### config.mk
export PLATFORM = asap7
export DESIGN_NAME = uart_tx_queue
export DESIGN_NICKNAME = d
export VERILOG_FILES = /design/src/rtl/uart_tx_queue_pkg.sv /design/src/rtl/uart_tx_queue_sync_fifo.sv /design/src/rtl/uart_tx_queue.sv
export SDC_FILE = /design/constraint.sdc
export NUM_CORES = 1
export LEC_CHECK = 0
export BUFFER_PORTS_ARGS = -buffer_cell BUFx2_ASAP7_75t_R
export CORE_MARGIN = 2
export CORE_UTILIZATION = 55
export CORNER = TC
export CTS_BUF_LIST = BUFx2_ASAP7_75t_R
export DETAILED_ROUTE_END_ITERATION = 8
export PLACE_DENSITY = 0.74
export SYNTH_ARGS = -nofsm -noshare
export SYNTH_HDL_FRONTEND = slang
export SYNTH_HIERARCHICAL = 1
export SYNTH_MINIMUM_KEEP_SIZE = 0
export SYNTH_SLANG_ARGS = --single-unit
### constraint.sdc
# times in ps, capacitances in fF
create_clock -name CLK -period 395 [get_ports CLK]
set_input_delay 79 -clock CLK [delete_from_list [all_inputs] [get_ports CLK]]
set_output_delay 79 -clock CLK [all_outputs]
set_load 0.5 [all_outputs]
### src/rtl/uart_tx_queue_pkg.sv
// Shared definitions for the UART transmit queue: drain FSM encoding and MMIO address.
package uart_tx_queue_pkg;

    typedef enum logic [1:0] {
        S_IDLE  = 2'd0,
        S_GUARD = 2'd1,
        S_WAIT  = 2'd2
    } tx_state_e;

    localparam logic [15:0] TO_HOST_ADDR = 16'h0100;

endpackage

### src/rtl/uart_tx_queue_sync_fifo.sv
// Synchronous FIFO with registered occupancy flags; pushes are dropped when full.
module uart_tx_queue_sync_fifo #(
    parameter int WIDTH     = 8,
    parameter int DEPTH_LOG = 4
) (
    input  logic                 clk,
    input  logic                 rst_async_n,
    input  logic                 flush,
    input  logic                 push,
    input  logic                 pop,
    input  logic [WIDTH-1:0]     wdata,
    output logic [WIDTH-1:0]     rdata,
    output logic                 full,
    output logic                 empty,
    output logic [DEPTH_LOG:0]   count
);

    localparam int              DEPTH     = 1 << DEPTH_LOG;
    localparam logic [DEPTH_LOG:0] DEPTH_CNT = (DEPTH_LOG + 1)'(DEPTH);

    logic [WIDTH-1:0]     mem [DEPTH];
    logic [DEPTH_LOG-1:0] wptr;
    logic [DEPTH_LOG-1:0] rptr;
    logic                 do_push;
    logic                 do_pop;
    logic [DEPTH_LOG:0]   count_nxt;

    // Flags are registered, so push acceptance uses last cycle's FULL even when a pop frees a slot.
    always_comb begin
        do_push   = push && !flush && !full;
        do_pop    = pop && !flush && !empty;
        count_nxt = count;
        if (flush) begin
            count_nxt = '0;
        end else begin
            case ({do_push, do_pop})
                2'b10:   count_nxt = count + (DEPTH_LOG + 1)'(1);
                2'b01:   count_nxt = count - (DEPTH_LOG + 1)'(1);
                default: count_nxt = count;
            endcase
        end
    end

    always_ff @(posedge clk or negedge rst_async_n) begin
        if (!rst_async_n) begin
            wptr  <= '0;
            rptr  <= '0;
            count <= '0;
            full  <= 1'b0;
            empty <= 1'b1;
        end else begin
            if (flush) begin
                wptr <= '0;
                rptr <= '0;
            end else begin
                if (do_push) wptr <= wptr + DEPTH_LOG'(1);
                if (do_pop)  rptr <= rptr + DEPTH_LOG'(1);
            end
            count <= count_nxt;
            full  <= (count_nxt == DEPTH_CNT);
            empty <= (count_nxt == '0);
        end
    end

    always_ff @(posedge clk) begin
        if (do_push) mem[wptr] <= wdata;
    end

    assign rdata = mem[rptr];

endmodule

### src/rtl/uart_tx_queue.sv
// Byte queue between the to_host MMIO store path and UARTTX, draining one byte per frame.
module uart_tx_queue
    import uart_tx_queue_pkg::*;
#(
    parameter int DEPTH_LOG = 4
) (
    input  logic                 CLK,
    input  logic                 RST_X,
    input  logic                 FLUSH,
    input  logic [7:0]           WDATA,
    input  logic                 WE,
    output logic                 FULL,
    output logic                 EMPTY,
    output logic [DEPTH_LOG:0]   COUNT,
    output logic                 OVERFLOW,
    output logic [7:0]           TX_DATA,
    output logic                 TX_WE,
    input  logic                 TX_READY
);

    tx_state_e  state;
    tx_state_e  state_nxt;
    logic       pop;
    logic [7:0] fifo_rdata;

    uart_tx_queue_sync_fifo #(
        .WIDTH     (8),
        .DEPTH_LOG (DEPTH_LOG)
    ) u_fifo (
        .clk         (CLK),
        .rst_async_n (RST_X),
        .flush       (FLUSH),
        .push        (WE),
        .pop         (pop),
        .wdata       (WDATA),
        .rdata       (fifo_rdata),
        .full        (FULL),
        .empty       (EMPTY),
        .count       (COUNT)
    );

    // GUARD skips one cycle of TX_READY because UARTTX drops READY a cycle after WE.
    always_comb begin
        state_nxt = state;
        pop       = 1'b0;
        case (state)
            S_IDLE: begin
                if (!EMPTY && TX_READY && !FLUSH) begin
                    pop       = 1'b1;
                    state_nxt = S_GUARD;
                end
            end
            S_GUARD: state_nxt = S_WAIT;
            S_WAIT:  if (TX_READY) state_nxt = S_IDLE;
            default: state_nxt = S_IDLE;
        endcase
    end

    always_ff @(posedge CLK or negedge RST_X) begin
        if (!RST_X) begin
            state    <= S_IDLE;
            TX_WE    <= 1'b0;
            TX_DATA  <= 8'h00;
            OVERFLOW <= 1'b0;
        end else begin
            state <= state_nxt;
            TX_WE <= pop;
            if (pop) TX_DATA <= fifo_rdata;
            if (FLUSH)           OVERFLOW <= 1'b0;
            else if (WE && FULL) OVERFLOW <= 1'b1;
        end
    end

endmodule

# Yosys cells after proc, flatten, opt, wreduce, memory -nomap -nowiden
# Memories as Yosys holds them, arrays and structs flattened. A register that Yosys moved wholly into a read port is not among the register bits.
# Index checks and enable logic that the tools add are counted.
# W data, S select, Z words.
# totals
regBits	19
input_bits	13
elab_cells	52
mem_bits_rw	128
output_inout_bits	17
memories	1
# op_classes
n_reduce_logical	17
n_addsub	4
eq_ne	7
n_mux	15
# memory_table
name	depth	width	rd	rd_clocked_by_memory_dff	wr	line	text
u_fifo.mem	16	8	1	1	1	uart_tx_queue_sync_fifo.sv:21	logic [WIDTH-1:0] mem [DEPTH];
# ops
op	count
$mux W4	4
$pmux W5 S2	1
$add A4 B1 Y4 const B	2
$logic_and A1 B1 Y1	7
$mux W1	6
$pmux W2 S3	1
$reduce_bool A2 Y1	3
$add A5 B1 Y5 const B	1
$eq A5 B5 Y1 const B	1
$logic_not A5 Y1	1
$mux W5	1
$sub A5 B1 Y5 const B	1
$eq A2 B1 Y1 const B	2
$eq A2 B2 Y1 const B	2
$logic_not A1 Y1	4
$mux W2	2
$ne A2 B2 Y1 const B	2
$logic_not A2 Y1	1
$reduce_and A2 Y1	1

# Longest topological paths before layout
# Gate-level depths: netlist of run 1.
# depth
depth_word	11
depth_mapped	13
depth_no_buf	12

# By module
# The synthesis of run 1 kept the hierarchy.
# modules_own_cells
mod	n_inst	seq_area_each_um2	area_each_um2	cells_per_inst
uart_tx_queue_sync_fifo	1	43.011	102.702	808
uart_tx_queue	1	4.549	8.325	52

# Worst setup path after synthesis of run 1
# OpenSTA, ideal clock, no wires.
# synth_timing
path_kind	reg-to-reg
startpoint	reg u_fifo.empty
endpoint	reg u_fifo.empty
period_less_slack_ps	444.9
required_time_ps	386.5
t_arrival_ps	436.4
stages_incl_launch_ff	13
path_slack_ps	-49.9
path_buffers	1
setup_ps	8.5
cell_sequence	DFFASRHQNx1 > INVx1 > INVx2 > AND5x2 > BUFx12f > AND2x2 > AND3x1 > FAx1 > AND3x1 > OR4x1 > AND4x1 > OA211x2 > OA211x2
# synth_via
elab_chain_len	11
elab_cells_between_ends	12
classes_between	2 x eq/ne; 4 x mux; 6 x reduce/logical
# synth_lines
element	line	text
start, declared	uart_tx_queue_sync_fifo.sv:14	output logic empty,
start signal, assigned	uart_tx_queue_sync_fifo.sv:61	empty <= (count_nxt == '0);
$logic_not A1 Y1 (*)	uart_tx_queue.sv:48	if (!EMPTY && TX_READY && !FLUSH) begin
$logic_and A1 B1 Y1 (*) (2 in series)	uart_tx_queue.sv:48	
$mux W1 (*)	uart_tx_queue.sv:48	
$mux W1 (*)	uart_tx_queue.sv:46	case (state)
net pop	uart_tx_queue.sv:23	logic pop;
$logic_and A1 B1 Y1 (*) (2 in series)	uart_tx_queue_sync_fifo.sv:31	do_pop = pop && !flush && !empty;
$eq A2 B1 Y1 / $eq A2 B2 Y1 (equally long branches)	uart_tx_queue_sync_fifo.sv:36	case ({do_push, do_pop})
$pmux W5 S2 (*)	uart_tx_queue_sync_fifo.sv:36	
$mux W5 (*)	uart_tx_queue_sync_fifo.sv:33	if (flush) begin
$logic_not A5 Y1 (*)	uart_tx_queue_sync_fifo.sv:61	
# Mark *: on every way through the listed nets, which the timed path passes. The rest lies on a longest branch.
# A chain may end at the register's enable or synchronous reset.

==> results of run 1 <==
-- timing repair --
| item | CTS | global route |
|---|---|---|
| gates resized for setup | 0 | 2 |
| setup endpoints to repair | 0 | 2 |
| hold endpoints to repair | 0 | 0 |
| setup buffers | 0 | 2 |
-- path summary, 6_finish.rpt --
kind                               endpoint  cells after the start              from  slack (ps)
max reg2reg                      TX_DATA[2]                      7    u_fifo/rptr[0]         -10
min reg2reg                u_fifo/mem[4][0]                      1  u_fifo/mem[4][0]          54
min in group CLK                   state[0]                      2          TX_READY          14
min                         u_fifo/count[3]                      1             RST_X           5
max                              TX_DATA[2]                      7    u_fifo/rptr[0]         -10
max in group asynchronous      u_fifo/empty                      1             RST_X         328
-- cell type report --
cell class,count,area [um^2]
clock inverter,14,1.22
tap,104,3.03
sequential,155,47.6
clock buffer,18,1.31
timing repair buffer,59,5.15
multi-input combinational,547,53.3
inverter,93,4.17
fill,976,81.7
tie,27,1.18
-- per-layer routing --
layer / track usage [%] / vias to the layer above
M1: - / 2900
M2: 18.1 / 4078
M3: 15.7 / 390
M4: 1.62 / 37
M5: 1.94 / 0
M6: 0 / 0
M7: 0 / -
-- cell usage after synthesis --
library cell  number
AND5x1             2
NOR2x2             1
AND2x2            19
XNOR2x2            9
OA211x2           59
OR5x1              6
TIEHIx1            2
INVx1             88
AO21x1           120
AO32x1             1
BUFx12f            1
BUFx2             29
INVx2              4
AND3x1            21
NAND2x2            1
AND4x1             1
BUFx6f            12
NAND2x1          109
OAI21x1            9
OR5x2              8
DFFHQNx1         128
NAND3x1            1
OR3x1             14
INVx3              1
BUFx4f             4
DFFASRHQNx1       27
AOI21x1            2
NOR3x2             1
NOR2x1            85
OR2x2              7
OR4x1              2
OA22x2             1
OA21x2            64
AND5x2             2
OR4x2              1
BUFx3             17
FAx1               1
-- power by group through the flow --
| stage | clock network [W] | logic (W) | registers (W) |
|---|---|---|---|
| 6_report | 0.000240 | 0.000253 | 0.000579 |
| 2_1_floorplan | 0 | 0.000209 | 0.000596 |
| 3_3_place_gp | 0 | 0.000248 | 0.000598 |
| 5_1_grt | 0.000254 | 0.000266 | 0.000582 |
| 4_1_cts | 0.000243 | 0.000252 | 0.000579 |
| 3_5_place_dp | 0 | 0.000251 | 0.000599 |
-- cell families after synthesis --
group,count (synthesis)
AO/OA/AOI/OAI,256
buffers and inverters,156
XOR/XNOR,9
other,2
AND/OR/NAND/NOR,281
flip-flops,155
adder cells (fa/ha/maj),1
-- sequential cells by signal (all words and copies together), names as in the netlist --
register	count
u_fifo/wptr	4
state	2
u_fifo/empty	1
OVERFLOW	1
u_fifo/mem	128
TX_WE	1
TX_DATA	8
u_fifo/rptr	4
u_fifo/count	5
u_fifo/full	1
-- metrics by stage --
step / instances / TNS (ps)
after floorplan: 885 / -74.1
after global placement: 983 / -10.2
after detailed placement: 983 / -29.3
after CTS: 1015 / 0
after global routing: 1017 / 0
final: 1017 / -26.2
==> flow_metrics.tcl, run 1 <==
set metrics [dict create \
    relSlewSlack_pct 47.2 \
    number_of_register_bits_inferred_by_synthesis 155 \
    max_stage_delay_ps 80 \
    grt.total_usage_pct 7.71 \
    power.share.switching_pct 30.4 \
    totalPowerFinal_w 0.00107 \
    setup-violations-final 3 \
    clock_tree_root_buffer_cell "BUFx2" \
    drt-m2-wl_um 853 \
    wl_m3_mm 1.03 \
    placement.cell_area_um2 114 \
    synth_simple_gate_area_share_pct 23.5 \
    cts-hold-fix-buffers 0 \
    main_combinational_cell_family_by_area_after_synthesis "simple AND/OR/NAND/NOR gates" \
    clkPwrFrac_pct 22.4 \
    buffer_ports.inserted 29 \
    synth_cells 860 \
    intPower_w 0.000746 \
    finalMaxSlewViolations 0 \
    die-area_um2 331 \
    grt_start_max_net_pins 89 \
    m4RoutedLength_um 165 \
    post-synth-top-area-fraction_pct 33.6 \
    synth_xor_xnor_area_share_pct 1.30 \
    fp.dieW_um 18.2 \
    hold_viol_final 0 \
    cts-htree-levels 4 \
    drt_iter0_markers 180 \
    timing.critical_path.from_type "flip-flop" \
    synth_area_leader_cell "DFFHQNx1" \
    worst-path-buf-inv 1 \
    rows 52 \
    clk_pin_slew_ps 41 \
    netlist_top_cells_area "DFFHQNx1, AO21x1, DFFASRHQNx1" \
    synthesis.yosys.warnings 33 \
    fin_ws_ps -10.1 \
    vias_per_cell 7.28 \
    place_congestion 0.580 \
    clk_latency_ps 88 \
    critical_path.slowest_cell "DFFASRHQNx1" \
    sequential_area_share_after_synthesis_pct 42.8 \
    dr_total_vias 7405 \
    route.detailed.drc 0 \
    worst_pin_slew_ps 169 \
    path_cells "BUFx24 > OA211x2 > OR3x1 > OA211x2 > AO21x1 > OR5x2 > OA21x2" \
    fin_worst_skew_ps 7.83 \
    area.growth.synth_to_final_pct 5.33 \
    synthesis.area_um2 111 \
    max_cap_violations 0 \
    core_region_area_um2 199 \
    vias_in_the_first_global_route 6598 \
    total_global_routing_overflow 0 \
    dp.final_hpwl_mm 1.45 \
    power-per-cell-area_nw_per_um2 9170 \
    class_of_the_tightest_hold_or_removal_check "in -> async" \
    whs_ps 4.60 \
    sequentialPowerShare_pct 54.0 \
    finalInstanceArea_um2 117 \
    cts_buffers 17 \
    p_leak_nw 104 \
    detail_route.first_pass.iterations 4 \
    post_synth_fa_ha_maj_area_fraction_pct 0.184 \
    timing.setup.critical_path_class "reg -> reg" \
    switching_power_w 0.000326 \
    clock_net_sink_count 155 \
    top_level_ports 30 \
    chipHeight_um 18.2 \
    period_share_pct 103 \
    path_common_cell "OA211x2" \
    layout_common_cells "DFFHQNx1, AO21x1, NAND2x1" \
    final.min_clock_period_ps 405 \
    path_max_fanout 88 \
    synth_compound_area_share_pct 22.9 \
    crit_required_ps 479 \
    rsz0062_at_grt "no" \
    synth_area_per_cell_um2 0.129 \
    ir_worst_vdd_uv 3100 \
    tritoncts "done" \
    timing.critical_path.max_delay_family "compound AO/OA/AOI/OAI gates" \
    cts_max_path_buffers 2 \
    achievable_frequency_ghz 2.47 \
    layout.cells.most_common "DFFHQNx1" \
    highest_layer "M5" \
    route.antenna.remaining_nets 0 \
    start_util_pct 55.9 \
    net_count_reported_at_finish 914 \
    failed_checks "negative setup slack" \
    routed_wirelength_mm 2.10 \
    finalCoreUtilization_pct 58.9 \
    dpl_worst_slack_ps -14.9 \
    first_pass_grt_wire_length_mm 3.30 \
    comb_power_share_pct 23.6 \
    critPathCaptureType "flip-flop" \
    antenna_cell_count 0 \
    critPathArrivalTime_ps 489 \
    post_synth_num_cell_types 37 \
    drive_gt1_share_pct 29.7 \
    status "finished, violations left" \
    post_drt_wl_per_cell_um 2.06 \
]
No activity file was read; power rests on OpenSTA's default activity.
==> run 2: changes to the inputs <==
MAX_ROUTING_LAYER = M5   (was unset)
==> run 2 against run 1 <==
The flow now finishes without violations. Critical path type unchanged. Critical path depth is 5 higher. Clock skew hardly changed. Worst setup slack better by 23 ps. Non-clock buffer count is 3 higher. Clock-buffer cell count is 1 lower.
==> flow_metrics.tcl, run 2 (synthesis results as in run 1) <==
set metrics [dict create \
    status "finished, final reports clean" \
    grt_start_max_net_pins 89 \
    layout_common_cells "DFFHQNx1, AO21x1, NAND2x1" \
    first_pass_grt_wire_length_mm 3.32 \
    critical_path.slowest_cell "DFFASRHQNx1" \
    place_congestion 0.627 \
    largest_register "u_fifo/mem" \
    die-area_um2 331 \
    sequentialPowerShare_pct 53.3 \
    comb_power_share_pct 23.4 \
    ir_worst_vdd_uv 3590 \
    finalInstanceArea_um2 118 \
    relSlewSlack_pct 51.8 \
    worst-path-buf-inv 3 \
    cts_max_path_buffers 2 \
    timing.critical_path.from_type "flip-flop" \
    reg.largest.list "u_fifo/mem: 128 flops, TX_DATA: 8 flops, u_fifo/count: 5 flops" \
    switching_power_w 0.000337 \
    class_of_the_tightest_hold_or_removal_check "in -> reg" \
    antenna_cell_count 0 \
    worst_reg2reg_path_startpoint "u_fifo/empty" \
    buffer_ports.inserted 29 \
    post_drt_wl_per_cell_um 2.04 \
    core_region_area_um2 199 \
    crit_cells 12 \
    tritoncts "done" \
    clkPwrFrac_pct 23.4 \
    power-per-cell-area_nw_per_um2 9230 \
    hold_path_startpoint "FLUSH" \
    max_cap_violations 0 \
    period_share_pct 96.6 \
    rows 52 \
    dr_total_vias 7278 \
    net_count_reported_at_finish 917 \
    dpl.cell_count 984 \
    placement.cell_area_um2 114 \
    critPathArrivalTime_ps 471 \
    fin_worst_skew_ps 7.87 \
    intPower_w 0.000749 \
    drt_iter0_markers 230 \
    total_global_routing_overflow 0 \
    rsz0062_at_grt "no" \
    clk_latency_ps 88 \
    path_cells "INVx2 > INVx2 > AND5x2 > AND2x4 > AND3x4 > FAx1 > BUFx3 > AND3x1 > OR4x1 > AND4x1 > OA211x2 > OA211x2" \
    worst_r2r_endpoint "u_fifo/full" \
    grt.total_usage_pct 10.1 \
    totalNegativeSetupSlack_ps 0 \
    path_max_fanout 3 \
    detail_route.first_pass.iterations 5 \
    power.share.switching_pct 31.1 \
    vias_per_cell 7.14 \
    whs_ps 13.0 \
    max_stage_delay_ps 72 \
    chipHeight_um 18.2 \
    start_util_pct 55.9 \
    p_leak_nw 104 \
    route.antenna.remaining_nets 0 \
    area.growth.synth_to_final_pct 6.07 \
    vias_in_the_first_global_route 6609 \
    clk_pin_slew_ps 45 \
    final.min_clock_period_ps 382 \
    finalNonFillerCells 1020 \
    crit_required_ps 485 \
    hold_viol_final 0 \
    worstHoldPathCells 3 \
    cts_buffers 17 \
    timing.reg2reg.setup_slack_ps 13 \
    finalMaxSlewViolations 0 \
    timing.critical_path.max_delay_family "simple AND/OR/NAND/NOR gates" \
    largest_register_ff_count 128 \
    fill_cells 1024 \
    clock_net_sink_count 155 \
    drive_gt1_share_pct 29.9 \
    totalPowerFinal_w 0.00109 \
    routed_wirelength_mm 2.08 \
    dp.final_hpwl_mm 1.43 \
    cts-htree-levels 4 \
    top_level_ports 30 \
    timing.setup.critical_path_class "reg -> reg" \
    hold-path-endpoint "OVERFLOW" \
    fp.dieW_um 18.2 \
    achievable_frequency_ghz 2.62 \
    critPathCaptureType "flip-flop" \
    worst_pin_slew_ps 154 \
    setup-violations-final 0 \
    worst_r2r_path_depth 12 \
    clock_tree_root_buffer_cell "BUFx2" \
    route.detailed.drc 0 \
    layout.cells.most_common "DFFHQNx1" \
]
[run 2: layout make-up]
| type | instances | area [um^2] | area share (%) |
|---|---|---|---|
| Multi-Input combinational cell | 547 | 53.3 | 45.3 |
| Sequential cell | 155 | 47.6 | 40.4 |
| Timing Repair Buffer | 62 | 5.39 | 4.58 |
| Inverter | 93 | 4.17 | 3.54 |
| Tap cell | 104 | 3.03 | 2.58 |
| Clock inverter | 15 | 1.87 | 1.58 |
| Clock buffer | 17 | 1.24 | 1.05 |
| Tie cell | 27 | 1.18 | 1.00 |
[run 2: power by group through the flow]
stage | combinational [W] | sequential [W] | clock (W)
after floorplan | 0.000209 | 0.000596 | 0
after global routing | 0.000267 | 0.000582 | 0.000271
after global placement | 0.000248 | 0.000598 | 0
final | 0.000254 | 0.000579 | 0.000254
after detailed placement | 0.000251 | 0.000599 | 0
after CTS | 0.000253 | 0.000579 | 0.000256
[run 2: through the flow]
stage	setup slack, ps	util [%]
after global placement	-5.29	57.5
after CTS	6.54	59.1
after global routing	3.50	59.3
final	13.4	59.3
after floorplan	-35.4	-
after detailed placement	-14.3	57.5
[run 2: worst max-delay path by stage]
stage	startpoint	endpoint	slack, ps
detailed placement	FLUSH	u_fifo/full	-14
finish	u_fifo/empty	u_fifo/full	13
global placement	FLUSH	u_fifo/empty	-5
global route	u_fifo/rptr[0]	TX_DATA[2]	3
floorplan	u_fifo/empty	u_fifo/empty	-35
CTS	u_fifo/empty	u_fifo/full	7
[run 2: metal layers]
| metal | routed length, um | vias to the layer above | GRT usage [%] |
|---|---|---|---|
| M1 | - | 2906 | - |
| M2 | 864 | 3959 | 18.6 |
| M3 | 1010 | 374 | 15.5 |
| M4 | 167 | 39 | 1.81 |
| M5 | 42 | 0 | 1.81 |
| M6 | 0 | 0 | - |
| M7 | 0 | - | - |
[run 2: what timing repair did]
item / CTS / global route
hold endpoints to repair: 0 / 10
setup buffers: 0 / 3
endpoints found under the setup margin: 0 / 2
hold buffers: 0 / 1
gates resized for setup: 0 / 2
[run 2: worst register-to-register path: cells and delay by family, from the launching register on]
kind	cells	stage delay, ps
fa+ha+maj	1	27
compound gates	2	74
buf+inv	3	53
simple gates	6	159
flops	1	72
